File: src/rtl/pulse_sequencer_if.sv
// Config/status bundle between the register logic and the pulse sequencer.
// master drives config and strobes; slave is the sequencer itself.
interface pulse_sequencer_if #(
    parameter int CNT_W = 32,
    parameter int NUM_W = 16
);
    logic             start;
    logic             abort;
    logic [CNT_W-1:0] delay_cyc;
    logic [CNT_W-1:0] high_cyc;
    logic [CNT_W-1:0] low_cyc;
    logic [NUM_W-1:0] num_pulses;
    logic             pulse_out;
    logic             busy;
    logic             done;
    logic             aborted;
    logic             cfg_err;
    logic [NUM_W-1:0] pulses_sent;

    modport master (
        output start, abort, delay_cyc, high_cyc, low_cyc, num_pulses,
        input  pulse_out, busy, done, aborted, cfg_err, pulses_sent
    );

    modport slave (
        input  start, abort, delay_cyc, high_cyc, low_cyc, num_pulses,
        output pulse_out, busy, done, aborted, cfg_err, pulses_sent
    );
endinterface

File: src/rtl/pulse_sequencer.sv
// Restartable pulse-train generator: delay, then N pulses of programmable
// high/low width. All status outputs and pulse_out come straight from flops.
module pulse_sequencer #(
    parameter int CNT_W = 32,
    parameter int NUM_W = 16
) (
    input  logic              clk,
    input  logic              rst,
    pulse_sequencer_if.slave  bus
);
    typedef enum logic [1:0] {
        IDLE,
        DELAY,
        HIGH,
        LOW
    } state_t;

    localparam logic [CNT_W-1:0] CNT_ONE = CNT_W'(1);
    localparam logic [NUM_W-1:0] NUM_ONE = NUM_W'(1);

    state_t           state_q,   state_d;
    logic [CNT_W-1:0] cnt_q,     cnt_d;
    logic [CNT_W-1:0] high_q,    high_d;
    logic [CNT_W-1:0] low_q,     low_d;
    logic [NUM_W-1:0] num_q,     num_d;
    logic [NUM_W-1:0] sent_q,    sent_d;
    logic             pulse_q,   pulse_d;
    logic             busy_q,    busy_d;
    logic             done_q,    done_d;
    logic             abrt_q,    abrt_d;
    logic             cerr_q,    cerr_d;
    logic             cfg_ok;
    logic             last_pulse;

    assign cfg_ok = (bus.high_cyc != '0) && (bus.num_pulses != '0) &&
                    ((bus.num_pulses == NUM_ONE) || (bus.low_cyc != '0));

    // sent_q < num_q always holds in HIGH, so this add never wraps
    assign last_pulse = (sent_q + NUM_ONE) == num_q;

    always_comb begin
        state_d = state_q;
        cnt_d   = cnt_q;
        high_d  = high_q;
        low_d   = low_q;
        num_d   = num_q;
        sent_d  = sent_q;
        done_d  = 1'b0;
        abrt_d  = 1'b0;
        cerr_d  = 1'b0;

        if (bus.abort && state_q != IDLE) begin
            state_d = IDLE;
            abrt_d  = 1'b1;
        end else begin
            unique case (state_q)
                IDLE: begin
                    if (bus.start && !bus.abort) begin
                        if (cfg_ok) begin
                            high_d = bus.high_cyc;
                            low_d  = bus.low_cyc;
                            num_d  = bus.num_pulses;
                            sent_d = '0;
                            if (bus.delay_cyc != '0) begin
                                state_d = DELAY;
                                cnt_d   = bus.delay_cyc - CNT_ONE;
                            end else begin
                                state_d = HIGH;
                                cnt_d   = bus.high_cyc - CNT_ONE;
                            end
                        end else begin
                            cerr_d = 1'b1;
                        end
                    end
                end
                DELAY: begin
                    if (cnt_q == '0) begin
                        state_d = HIGH;
                        cnt_d   = high_q - CNT_ONE;
                    end else begin
                        cnt_d = cnt_q - CNT_ONE;
                    end
                end
                HIGH: begin
                    if (cnt_q == '0) begin
                        sent_d = sent_q + NUM_ONE;
                        if (last_pulse) begin
                            state_d = IDLE;
                            done_d  = 1'b1;
                        end else begin
                            state_d = LOW;
                            cnt_d   = low_q - CNT_ONE;
                        end
                    end else begin
                        cnt_d = cnt_q - CNT_ONE;
                    end
                end
                LOW: begin
                    if (cnt_q == '0) begin
                        state_d = HIGH;
                        cnt_d   = high_q - CNT_ONE;
                    end else begin
                        cnt_d = cnt_q - CNT_ONE;
                    end
                end
                default: state_d = IDLE;
            endcase
        end

        pulse_d = (state_d == HIGH);
        busy_d  = (state_d != IDLE);
    end

    always_ff @(posedge clk or posedge rst) begin
        if (rst) begin
            state_q <= IDLE;
            cnt_q   <= '0;
            high_q  <= '0;
            low_q   <= '0;
            num_q   <= '0;
            sent_q  <= '0;
            pulse_q <= 1'b0;
            busy_q  <= 1'b0;
            done_q  <= 1'b0;
            abrt_q  <= 1'b0;
            cerr_q  <= 1'b0;
        end else begin
            state_q <= state_d;
            cnt_q   <= cnt_d;
            high_q  <= high_d;
            low_q   <= low_d;
            num_q   <= num_d;
            sent_q  <= sent_d;
            pulse_q <= pulse_d;
            busy_q  <= busy_d;
            done_q  <= done_d;
            abrt_q  <= abrt_d;
            cerr_q  <= cerr_d;
        end
    end

    assign bus.pulse_out   = pulse_q;
    assign bus.busy        = busy_q;
    assign bus.done        = done_q;
    assign bus.aborted     = abrt_q;
    assign bus.cfg_err     = cerr_q;
    assign bus.pulses_sent = sent_q;
endmodule

File: src/flat_wrapper.sv
// flat-port wrapper written by rule: the top's interface ports become plain ports
module pulse_sequencer_flat 
#(
    parameter int CNT_W = 32,
    parameter int NUM_W = 16
)
  (clk, rst, bus_start, bus_abort, bus_delay_cyc, bus_high_cyc, bus_low_cyc, bus_num_pulses, bus_pulse_out, bus_busy, bus_done, bus_aborted, bus_cfg_err, bus_pulses_sent);
  pulse_sequencer_if #(.CNT_W(CNT_W), .NUM_W(NUM_W)) bus_i ();
  input  logic clk;
  input  logic rst;
  input wire logic [$bits(bus_i.start)-1:0] bus_start;
  input wire logic [$bits(bus_i.abort)-1:0] bus_abort;
  input wire logic [$bits(bus_i.delay_cyc)-1:0] bus_delay_cyc;
  input wire logic [$bits(bus_i.high_cyc)-1:0] bus_high_cyc;
  input wire logic [$bits(bus_i.low_cyc)-1:0] bus_low_cyc;
  input wire logic [$bits(bus_i.num_pulses)-1:0] bus_num_pulses;
  output wire logic [$bits(bus_i.pulse_out)-1:0] bus_pulse_out;
  output wire logic [$bits(bus_i.busy)-1:0] bus_busy;
  output wire logic [$bits(bus_i.done)-1:0] bus_done;
  output wire logic [$bits(bus_i.aborted)-1:0] bus_aborted;
  output wire logic [$bits(bus_i.cfg_err)-1:0] bus_cfg_err;
  output wire logic [$bits(bus_i.pulses_sent)-1:0] bus_pulses_sent;
  assign bus_i.start = bus_start;
  assign bus_i.abort = bus_abort;
  assign bus_i.delay_cyc = bus_delay_cyc;
  assign bus_i.high_cyc = bus_high_cyc;
  assign bus_i.low_cyc = bus_low_cyc;
  assign bus_i.num_pulses = bus_num_pulses;
  assign bus_pulse_out = bus_i.pulse_out;
  assign bus_busy = bus_i.busy;
  assign bus_done = bus_i.done;
  assign bus_aborted = bus_i.aborted;
  assign bus_cfg_err = bus_i.cfg_err;
  assign bus_pulses_sent = bus_i.pulses_sent;
  pulse_sequencer #(.CNT_W(CNT_W), .NUM_W(NUM_W)) u_core (.clk(clk), .rst(rst), .bus(bus_i));
endmodule
File: config.mk
export PLATFORM = asap7
export DESIGN_NAME = pulse_sequencer_flat
export DESIGN_NICKNAME = d
export VERILOG_FILES = /design/src/rtl/pulse_sequencer_if.sv /design/src/rtl/pulse_sequencer.sv /design/src/flat_wrapper.sv
export SDC_FILE = /design/constraint.sdc
export NUM_CORES = 1
export LEC_CHECK = 0
export BUFFER_PORTS_ARGS = -buffer_cell BUFx2_ASAP7_75t_R
export CORE_UTILIZATION = 40
export CORNER = BC
export CTS_BUF_LIST = BUFx16f_ASAP7_75t_R
export DETAILED_ROUTE_END_ITERATION = 6
export GPL_TIMING_DRIVEN = 0
export SLEW_MARGIN = 25
export SYNTH_ARGS = -nofsm -noshare
export SYNTH_HDL_FRONTEND = slang
export SYNTH_SLANG_ARGS = --single-unit
File: constraint.sdc
# times in ps, capacitances in fF
create_clock -name clk -period 530 [get_ports clk]
set_clock_uncertainty 15 [all_clocks]
set_input_delay 26.5 -clock clk [delete_from_list [all_inputs] [get_ports clk]]
set_output_delay 26.5 -clock clk [all_outputs]
set_load 5 [all_outputs]
# Word level (Yosys, flattened, before mapping)
# Index checks and enable logic that the tools add are counted.
[op_classes] addsub=6 eq_ne=10 n_mux=28 n_bitwise=1 reduce_logical=19
[ops] op="$mux 32" count=6
[ops] op="$sub 32x1->32 const B" count=5
[ops] op="$pmux 32 s3" count=1
[ops] op="$reduce_bool 32->1" count=3
[ops] op="$mux 16" count=3
[ops] op="$logic_not 32->1" count=1
[ops] op="$pmux 16 s2" count=1
[ops] op="$add 16x1->16 const B" count=1
[ops] op="$eq 16x1->1 const B" count=1
[ops] op="$eq 16x16->1" count=1
[ops] op="$reduce_bool 16->1" count=1
[ops] op="$mux 2" count=7
[ops] op="$mux 1" count=9
[ops] op="$reduce_and 4->1" count=2
[ops] op="$eq 2x2->1 const B" count=3
[ops] op="$ne 2x1->1 const B" count=3
[ops] op="$pmux 2 s3" count=1
[ops] op="$reduce_bool 2->1" count=3
[ops] op="$reduce_and 5->1" count=1
[ops] op="$logic_and 1x1->1" count=4
[ops] op="$ne 3x3->1 const B" count=1
[ops] op="$eq 2x1->1 const B" count=1
[ops] op="$logic_not 2->1" count=1
[ops] op="$reduce_or 2->1" count=1
[ops] op="3 further kinds" count=3
[totals] regBits=135 inputBits=116 output_inout_bits=21

# Longest topological paths before layout
# Gate-level depths: netlist of run 1.
[depth] word_depth=8 depth_mapped=14

# Least setup slack after synthesis of run 1
# OpenSTA, ideal clock, no wires.
[synth_path] kind="register to register" from="register u_core.sent_q[5] (netlist: u_core.bus.pulses_sent[5])" to="register u_core.cnt_q[24]" t_arrival_ps=308.5 required_time_ps=499.9 slack_ps=191.4 stages_incl_launch_ff=14 path_buffers=4 synth_period_minus_slack_ps=338.6 cell_sequence="DFFASRHQNx1 OR3x1 BUFx3 OR5x1 BUFx6f OR2x6 XNOR2x1 AND5x1 AO32x1 BUFx6f INVx4 BUFx12f OA211x2 AOI21x1"
[synth_via] elab_chain_len=4
[synth_rtl] item="start: declaration" line_no="pulse_sequencer.sv:26" source="logic [NUM_W-1:0] sent_q, sent_d;"
[synth_rtl] item="start signal: assignment" line_no="pulse_sequencer.sv:133" source="sent_q <= sent_d;"
[synth_rtl] item="$add 16x1->16" line_no="pulse_sequencer.sv:39" source="assign last_pulse = (sent_q + NUM_ONE) == num_q;"
[synth_rtl] item="$eq 16x16->1" line_no="pulse_sequencer.sv:39"
[synth_rtl] item="$ne 3x3->1 (no source line)"
[synth_rtl] item="$reduce_and 4->1 (no source line)"
[synth_rtl] item="end signal: assignment" line_no="pulse_sequencer.sv:129" source="cnt_q <= cnt_d;"
[synth_rtl] item="end: declaration" line_no="pulse_sequencer.sv:22" source="logic [CNT_W-1:0] cnt_q, cnt_d;"
# Every way passes these cells.
# A chain may end at the register's enable or synchronous reset.

# Worst setup path in the final report of run 1
[layout_path] from="register u_core.sent_q[2] (netlist: u_core.bus.pulses_sent[2])" to="register u_core.cnt_q[6]"
# Same word-level chain as after synthesis.

==> results of run 1 <==
## stage by stage
| stage | util | total power [mW] |
|---|---|---|
| after floorplan | - | 1.98 |
| final | 0.518 | 2.81 |
| after global placement | 0.455 | 2.20 |
| after detailed placement | 0.459 | 2.20 |
| after CTS | 0.518 | 2.81 |
| after global routing | 0.518 | 2.90 |
## layout make-up
cell class                 count  share of cell area
multi-input combinational    861               0.477
sequential                   135               0.261
timing repair buffer         357               0.138
tie                          135              0.0301
clock buffer                  17              0.0278
buffer                        63              0.0272
tap                          144              0.0214
inverter                      54              0.0124
clock inverter                14             0.00550
## final timing paths
path | start | to | slack, ps | depth (start not counted)
hold / removal | bus_num_pulses[1] | u_core.num_q[1] | 3 | 4
hold reg to reg | u_core.cnt_q[5] | u_core.cnt_q[5] | 26 | 1
min in group asynchronous | rst | u_core.bus.pulses_sent[1] | 7 | 5
setup / recovery | u_core.bus.pulses_sent[2] | u_core.cnt_q[6] | 161 | 12
max in group asynchronous | rst | u_core.low_q[2] | 435 | 6
setup reg to reg | u_core.bus.pulses_sent[2] | u_core.cnt_q[6] | 161 | 12
## state kept, by name, summed over array words and instances (netlist names)
signal and cells:
u_core.bus.aborted 1, u_core.cnt_q 32, u_core.low_q 32, u_core.num_q 16
u_core.bus.cfg_err 1, u_core.bus.pulses_sent 16, u_core.high_q 32, u_core.bus.done 1
u_core.bus.pulse_out 1, u_core.state_q 2, u_core.bus.busy 1
## logic make-up after synthesis
family / after synthesis
other: 1
buffers and inverters: 117
AND/OR/NAND/NOR: 412
XOR/XNOR: 111
AO/OA/AOI/OAI: 338
flip-flops: 135
## synth_stat cells, drive strengths merged, types with 3 or more instances
cell type	count
OR3	42
NOR3	6
NOR2	23
OAI22	6
AO21	83
BUF	63
AOI21	31
AND3	53
AND4	35
AOI211	6
NAND2	127
OR5	9
OAI21	23
AND5	17
XOR2	22
XNOR2	89
OA21	129
AND2	41
DFFASRHQN	135
OR2	24
OA211	22
NAND3	3
INV	54
AO32	10
AO22	7
AO221	13
OR4	32
## power groups by stage
stage / logic [mW] / registers [mW] / clock network [mW]
2_1_floorplan: 1.12 / 0.858 / 0
3_3_place_gp: 1.30 / 0.898 / 0
3_5_place_dp: 1.31 / 0.890 / 0
4_1_cts: 1.42 / 0.885 / 0.504
5_1_grt: 1.48 / 0.901 / 0.517
6_report: 1.42 / 0.887 / 0.500
## critical path, delay by kind of cell, from the launching register on
| family | cells | cell delay (ps) |
|---|---|---|
| buffers and inverters | 4 | 66 |
| AND/OR/NAND/NOR | 5 | 151 |
| AO/OA/AOI/OAI | 2 | 43 |
| flip-flops | 1 | 58 |
| XOR/XNOR | 1 | 10 |
## metal layers
layer	part of all wire	up-vias	track usage
M6	0.00067	0	0
M4	0.096	134	0.0288
M3	0.50	824	0.247
M2	0.37	7419	0.266
M5	0.037	2	0.0343
M1	-	4869	-
M7	0	-	0
==> impl_results.md, run 1 <==
* Outcome: completed
* Crit-path max FO at 10
* Routed Antenna Nets at 0
* Clk buf depth at 2
* Setup_tns at 0 ps
* CP max stage delay at 58 ps
* Worst vdd ir at 4510 uV
* Final Instance Count excl. Fillers at 1780
* Syn. warnings at 1
* Worst Max-Slew Pin Slew at 68.4 ps
* Sequential element share of the synthesized area at 0.336
* Post-synthesis async set-or-reset flop share at 1.00
* Fin. max-slew vios at 0
* Hold crit path type: in2reg
* Vias in the first global route at 12100
* Via count at 13200
* Comb power frac at 0.507
* CP max stage cell: DFFASRHQNx1
* Crit share post-route at 0.697
* Setup ws final at 161 ps
* Power share of the clock group at 0.178
* Critical path class: reg2reg
* Startpoint Class: register
* RSZ-0062 raised after global routing: no
* Dpl ws at 170 ps
* Clk root buf: BUFx16f
* Initial DRC Count at 313
* Overall routed net length at 4460 um
* Area grow syn2layout at 28.6%
* Gr usage total at 0.118
* Worst-path cell chain: OR4x2, OR5x1, BUFx6f, OR2x6, XNOR2x1, AND5x1, AO32x1, BUFx6f, INVx4, BUFx3, AO21x1, NAND2x1
* Largest family of logic cells by synthesized area: simple AND/OR/NAND/NOR gates
* FF+latch area at 51.2 um2
* Normalized max-slew margin at 0.786
* Num ports at 137
* Min Tclk post-route at 369 ps
* Multi-input logic area at 93.5 um2
* Leak at 113 nW
* CTS tree: done
* WL M4 at 426 um
* Synth top area share at 0.336
* Top post-synthesis cells by area: DFFASRHQNx1, XNOR2x2, OA21x2, NAND2x1, AO21x1
* Synth Flop Type: DFFASRHQNx1
* HPWL Detailed at 3440 um
* Largest net degree at the start of global routing at 32
* Switching power at 1.05 mW
* Die X at 21.5 um
* Routed len/inst at 2.51 um
* Synthesized flop and latch total at 135
* Gr ovfl total at 0
* Clock Sink Count at 135
* # Max-Cap Violations at 0
* DRT Pass-1 Iters at 5
* Layout cell share with drive strength beyond 1 at 0.482
* Final hold vios at 0
* GPL Wtd Cong at 0.629
* Resized cells post-CTS at 0
* Simple-gate share of the synthesized area at 0.256
* Die height at 21.5 um
* N_diodes at 0
* Die Area at 463 um2
* Design area at 196 um2
* Initial Util at 0.402
* Yosys cell types at 43
* NumNets Final at 1740
* M2 WL at 1640 um
* Wire length on M3 at 2230 um
* First-pass GRT wire length at 6720 um
* Achievable Freq at 2.71 GHz
* Number of buffers created by CTS at 17
* DRC at 0
* Mapped Cells at 1114
* Syn Area/Cell at 0.137 um2
* Area leader, netlist: DFFASRHQNx1
* Post-CTS Setup Bufs at 0
* Rows at 72
* Sw Share at 0.374
* Adder-cell share of the synthesized area at 0
* Most common cell after layout, fill and taps aside: BUFx2
* Via/cell ratio at 7.44
* Htree depth at 4
* Worst Setup End Kind: register
* Internal power at 1.76 mW
* Hold-fix buffers, CTS at 217
* # setup viols final at 0
* Fillers at 2120
* Top cell by count, worst path: BUFx6f
* Cells after DPL at 1532
* Worst Path Arrival at 386 ps
* Worst-path clk slew at 9 ps
* Power Dens Cells at 14300 nW/um2
* Post-synthesis compound-gate area fraction at 0.241
* Xor and xnor area share after synthesis at 0.117
* Dpl cell area at 174 um2
* Hold slack final at 2.66 ps
* Sequential share of power at 0.316
* Commonest non-fill, non-tap cells in the layout: BUFx2, DFFASRHQNx1, TIEHIx1
* Post-Syn Area at 152 um2
* # port buffers at 136
* Crit path required time at 546 ps
* Core Region at 379 um2
* Clock insertion delay at the later pin of the skew report at 50 ps
No activity file was read; power rests on OpenSTA's default activity.
==> inputs of run 2 (changes only) <==
clock period = 345 ps   (was 530 ps; I/O delays follow)
==> run 2 against run 1 <==
  * Clock-buffer cell count stayed put
  * Worst setup slack worse by 160 ps
  * Global-route usage grew 0.29 points
  * Flip-flop and latch count stayed put
  * Combinational power up 67%
  * Design area rose by 4.2%
  * Highest routed layer is now M5
==> impl_results.md, run 2 (synthesized netlist as in run 1, its figures left out) <==
* Layout cell share with drive strength beyond 1 at 0.515 (+0.0334)
* Crit path from: u_core.bus.pulses_sent[3]
* CP max stage delay at 46 ps (-11 ps)
* Sequential share of power at 0.300 (-0.016)
* Biggest regs: u_core.cnt_q (32), u_core.high_q (32), u_core.low_q (32)
* Reg-to-Reg End: u_core.cnt_q[6]
* Clock Sink Count at 135 (unchanged)
* RSZ-0062 raised after global routing: yes
* Comb power frac at 0.529 (+0.022)
* Area grow syn2layout at 34.0%
* Worst Setup End Kind: register
* CP delay by family, top: simple AND/OR/NAND/NOR gates
* DRT Pass-1 Iters at 4 (-1)
* # setup viols final at 0 (unchanged)
* Routed len/inst at 2.45 um (-2.2%)
* Rows at 72 (unchanged)
* Top cell by count, worst path: BUFx6f
* Achievable Freq at 2.90 GHz (+7.1%)
* Power Dens Cells at 21900 nW/um2 (+53%)
* Crit path to: u_core.cnt_q[6]
* Total Power at 4.48 mW (+59%)
* Crit-path max FO at 10 (unchanged)
* Worst Path Arrival at 361 ps (-25 ps)
* Initial DRC Count at 315 (+0.64%)
* CP max stage cell: DFFASRHQNx1
* Via count at 13700 (+3.6%)
* Worst Max-Slew Pin Slew at 64.8 ps (-3.59 ps)
* Leak at 120 nW (+6.7%)
* Via/cell ratio at 7.32 (-1.6%)
* Sw Share at 0.370 (-0.00409)
* Vias in the first global route at 12500 (+3.3%)
* Die Area at 463 um2 (unchanged)
* Normalized max-slew margin at 0.798 (+0.0112)
* WP depth at 12 (unchanged)
* Gr ovfl total at 0 (unchanged)
* Initial Util at 0.402 (unchanged)
* Core Region at 379 um2 (unchanged)
* GPL Wtd Cong at 0.629 (unchanged)
* Worst r2r path cells at 12 (unchanged)
* Clock insertion delay at the later pin of the skew report at 50 ps (about the same)
* Startpoint Class: register
* DRC at 0 (unchanged)
* # port buffers at 136 (unchanged)
* N_diodes at 0 (unchanged)
* Final hold vios at 0 (unchanged)
* # Max-Cap Violations at 0 (unchanged)
* Internal power at 2.82 mW (+61%)
* Crit path required time at 361 ps (-186 ps)
* Hold crit path type: in2reg
* Power share of the clock group at 0.171 (-0.007)
* Critical path class: reg2reg
* Overall routed net length at 4590 um (+2.9%)
* Worst-path clk slew at 9 ps (about the same)
* Htree depth at 4 (unchanged)
* R2R setup slack at 0.2 ps (-161 ps)
* Die height at 21.5 um (unchanged)
* Routed Antenna Nets at 0 (unchanged)
* CTS tree: done
* Die X at 21.5 um (unchanged)
* Outcome: completed
* Fin util at 0.539 (+0.0215)
* NumNets Final at 1834 (+5.4%)
* HPWL Detailed at 3440 um (unchanged)
* Most common cell after layout, fill and taps aside: BUFx2
* Largest net degree at the start of global routing at 32 (unchanged)
* Clk root buf: BUFx16f
* FF-to-FF Start: u_core.bus.pulses_sent[3]
* Worst vdd ir at 7120 uV (+58%)
* Crit path buffers/inverters at 4 (unchanged)
* Fin. max-slew vios at 0 (unchanged)
* Gr usage total at 0.121 (+0.00290)
* Num ports at 137 (unchanged)
* Clk buf depth at 2 (unchanged)
* Number of buffers created by CTS at 17 (unchanged)
* Commonest non-fill, non-tap cells in the layout: BUFx2, DFFASRHQNx1, TIEHIx1
* First-pass GRT wire length at 6900 um (+2.6%)
* Switching power at 1.66 mW (+58%)
* Worst-path cell chain: OR4x2, OR5x1, BUFx6f, XNOR2x1, OA21x2, AND5x1, AO32x1, BUFx6f, INVx4, BUFx3, AO21x1, NAND2x1
* Min Tclk post-route at 345 ps (-24.5 ps)
* Crit share post-route at 0.999 (+0.303)
[run 2: metal layers]
layer  wire length, um  GRT usage
M7                   0          0
M6                   0          0
M5                 178     0.0352
M4                 420     0.0295
M3                2310      0.255
M2                1690      0.270
[run 2: repair_timing]
action	in CTS	in global routing
cloned	0	0
hold endpoints to repair	165	0
hold buffers	278	0
setup buffers	23	13
pin swaps	7	11
resized for setup	14	7
setup endpoints to repair	40	38
[run 2: worst min path at each step]
stage | start | to | slack [ps] | cells past startpoint
2_1_floorplan | bus_num_pulses[11] | u_core.num_q[11] | 7 | 1
3_3_place_gp | bus_low_cyc[12] | u_core.low_q[12] | 20 | 2
3_5_place_dp | rst | u_core.bus.pulses_sent[2] | 14 | 2
4_1_cts | bus_num_pulses[9] | u_core.num_q[9] | 0.03 | 5
5_1_grt | bus_delay_cyc[17] | u_core.cnt_q[17] | 2 | 4
6_report | bus_delay_cyc[20] | u_core.cnt_q[20] | 3 | 5
[run 2: final cells by class]
class | instances | area [um2]
Timing Repair Buffer | 454 | 34.7
Tap cell | 144 | 4.20
Fill cell | 2138 | 175
Buffer | 60 | 5.38
Multi-Input combinational cell | 861 | 94.0
Tie cell | 135 | 5.90
Inverter | 54 | 2.43
Sequential cell | 135 | 51.2
Clock buffer | 17 | 5.45
Clock inverter | 14 | 1.08
[run 2: worst reg2reg max path: stages, from the launching register on]
cell and delay [ps]:
DFFASRHQNx1 46, OR4x2 43, OR5x1 38, BUFx6f 18, XNOR2x1 13, OA21x2 17, AND5x1 32, AO32x1 22
BUFx6f 16, INVx4 10, BUFx3 22, AO21x1 24, NAND2x1 10
[run 2: through the flow]
step	setup WS, ps	hold slack [ps]	cells	cell area [um2]	TNS [ps]
final	0.177	2.67	1874	204	0
after global routing	-0.941	1.67	1874	204	-0.941
after CTS	0.224	0.0263	1864	203	0
after detailed placement	-15.4	13.8	1532	174	-384
after global placement	-52.8	19.7	1528	172	-5886
after floorplan	6.39	7.13	1248	158	0
[run 2: power by group through the flow]
| stage | clock, mW | sequential [mW] | combinational, mW |
|---|---|---|---|
| after floorplan | 0 | 1.32 | 1.73 |
| after global placement | 0 | 1.38 | 2.00 |
| after detailed placement | 0 | 1.37 | 2.01 |
| after CTS | 0.774 | 1.34 | 2.32 |
| after global routing | 0.795 | 1.36 | 2.46 |
| final | 0.769 | 1.34 | 2.37 |
==> inputs of run 3 (changes only) <==
PLACE_DENSITY = 0.72   (was default)
==> run 3 against run 2 <==
  * The flow now finishes with violations (setup timing)
  * First-iteration DRC count increased by 3.5%
  * Via count decreased by 0.86%
  * Register-to-register slack got worse by 2 ps
  * Routed wire length decreased by 4.9%
  * Cell count decreased by 0.85%
  * Largest cell class unchanged
  * Highest routed layer is now M7
==> impl_results.md, run 3 (synthesized netlist as in run 1, its figures left out) <==
* Worst r2r path cells at 13 (+1)
* Achievable Freq at 2.88 GHz (-0.72%)
* Die X at 21.5 um (unchanged)
* Overall routed net length at 4370 um (-4.9%)
* Layout cell share with drive strength beyond 1 at 0.509 (-0.00628)
* Reg-to-Reg End: u_core.cnt_q[24]
* Worst vdd ir at 7610 uV (+6.8%)
* NumNets Final at 1817 (-0.93%)
* # Max-Cap Violations at 0 (unchanged)
* Failing checks: setup timing
* Hold slack final at 3.86 ps (+1.19 ps)
* Number of buffers created by CTS at 17 (unchanged)
* Worst Path Arrival at 363 ps (+2 ps)
* Final hold vios at 0 (unchanged)
* # setup viols final at 10 (+10)
* Worst Setup End Kind: register
* Leak at 118 nW (-1.5%)
* Clock insertion delay at the later pin of the skew report at 50 ps (about the same)
* CP max stage cell: OR4x2
* Htree depth at 4 (unchanged)
* Via/cell ratio at 7.32 (about the same)
* Routed Antenna Nets at 0 (unchanged)
* Initial DRC Count at 326 (+3.5%)
* CTS tree: done
* Outcome: complete, but fails checks
* Gr ovfl total at 0 (unchanged)
* Rows at 72 (unchanged)
* Die height at 21.5 um (unchanged)
* Crit share post-route at 1.01 (+0.00722)
* Startpoint Class: register
* HP Start: bus_delay_cyc[20]
* Num ports at 137 (unchanged)
* GPL Wtd Cong at 0.635 (+0.99%)
* Setup ws final at -2.31 ps (-2.49 ps)
* Hold crit path type: in2reg
* Initial Util at 0.402 (unchanged)
* Gr usage total at 0.113 (-0.00766)
* Crit-path max FO at 8 (-2)
* First-pass GRT wire length at 6530 um (-5.4%)
* Top cell by count, worst path: BUFx6f
* Most common cell after layout, fill and taps aside: BUFx2
* Power Dens Cells at 22100 nW/um2 (+0.79%)
* Largest net degree at the start of global routing at 45 (+41%)
* DRT Pass-1 Iters at 4 (unchanged)
* Min Tclk post-route at 347 ps (+2.49 ps)
* Clk buf depth at 2 (unchanged)
* Vias in the first global route at 12300 (-1.3%)
* FF-to-FF Start: u_core.bus.pulses_sent[1]
* Hold Crit Depth at 5 (unchanged)
* HPWL Detailed at 3240 um (-5.8%)
* Clk root buf: BUFx16f
* Routed len/inst at 2.35 um (-4.0%)
* Normalized max-slew margin at 0.683 (-0.115)
* Worst-path clk slew at 10 ps (about the same)
* Worst-path cell chain: BUFx3, OR4x2, OR5x1, BUFx6f, OR2x6, XNOR2x1, AND5x1, AO32x1, BUFx6f, INVx5, BUFx12f, OA211x2, AOI21x1
* Min-Delay Endpoint: u_core.cnt_q[20]
* Biggest regs: u_core.cnt_q (32), u_core.high_q (32), u_core.low_q (32)
* Commonest non-fill, non-tap cells in the layout: BUFx2, DFFASRHQNx1, TIEHIx1
* Fin. max-slew vios at 0 (unchanged)
* DRC at 0 (unchanged)
* Crit path required time at 360 ps (about the same)
* RSZ-0062 raised after global routing: yes
* Total Power at 4.49 mW (+0.16%)
* Via count at 13600 (-0.86%)
* Critical path class: reg2reg
* Worst Max-Slew Pin Slew at 102 ps (+36.7 ps)
* N_diodes at 0 (unchanged)
* R2R setup slack at -2 ps (-2 ps)
* Die Area at 463 um2 (unchanged)
* CP max stage delay at 40 ps (-6 ps)
* # port buffers at 136 (unchanged)
* Area grow syn2layout at 33.1%
* Core Region at 379 um2 (unchanged)
* Clock Sink Count at 135 (unchanged)
==> run 3: cell types whose count changed in the layout (fill, tap and decap cells not counted), moves of 2 or more <==
| cell | change |
|---|---|
| BUFx3 | -12 |
| INVx4 | -3 |
| INVx5 | +3 |
| BUFx4f | +2 |
| BUFx2 | -7 |
==> run 3: repair_timing <==
item | 4_1_cts | 5_1_grt
setup endpoints to repair | 40 | 39
hold buffers | 271 | 0
pin swaps | 8 | 4
endpoints found under the hold margin | 118 | 0
cloned | 0 | 1
gates resized for setup | 11 | 10
setup buffers | 13 | 11
==> run 3: power breakdown <==
part | switching [mW] | internal [mW]
Clock | 0.312 | 0.474
Combinational | 1.01 | 1.35
Sequential | 0.347 | 0.996
Total | 1.67 | 2.82
==> run 3: worst max-delay path, delay by kind of cell, from the launching register on <==
family                 cells  cell delay [ps]
AO/OA/AOI/OAI              3               57
XOR/XNOR                   1                8
buffers and inverters      5               73
flip-flops                 1               38
AND/OR/NAND/NOR            4              130
==> run 3: final cells by class <==
class	count	area (um2)
Clock inverter	15	1.46
Fill cell	1863	176
Tie cell	135	5.90
Timing Repair Buffer	435	33.0
Inverter	54	2.45
Buffer	62	5.55
Multi-Input combinational cell	861	93.8
Clock buffer	17	5.45
Tap cell	144	4.20
Sequential cell	135	51.2
==> run 3: worst max path at each step <==
stage,start,end,slack [ps],cells after the start
after floorplan,u_core.bus.pulses_sent[5],u_core.cnt_q[24],6,13
after global placement,rst,u_core.low_q[1],-38,2
after detailed placement,u_core.cnt_q[10],u_core.bus.pulses_sent[10],-13,9
after CTS,u_core.bus.pulses_sent[1],u_core.cnt_q[26],-2,13
after global routing,u_core.bus.pulses_sent[1],u_core.cnt_q[24],-5,13
final,u_core.bus.pulses_sent[1],u_core.cnt_q[24],-2,13
==> run 3: per-stage QoR <==
stage	instances	area, um2	setup slack (ps)	util	TNS [ps]
floorplan	1248	158	6.39	-	0
global placement	1528	172	-37.7	0.455	-4363
detailed placement	1531	173	-12.7	0.458	-226
CTS	1847	202	-1.93	0.532	-6.92
global route	1858	203	-5.41	0.536	-49.1
finish	1858	203	-2.31	0.536	-10.8
==> run 3: per-layer routing <==
layer  GRT usage  up-vias  share of wire  wire [um]
M7      0.000734        -        0.00046          2
M6       0.00123        2         0.0011          5
M5        0.0263        5          0.033        143
M4        0.0284      124           0.12        512
M3         0.239      995           0.51       2210
M2         0.257     7459           0.34       1500
M1             -     5022              -          -
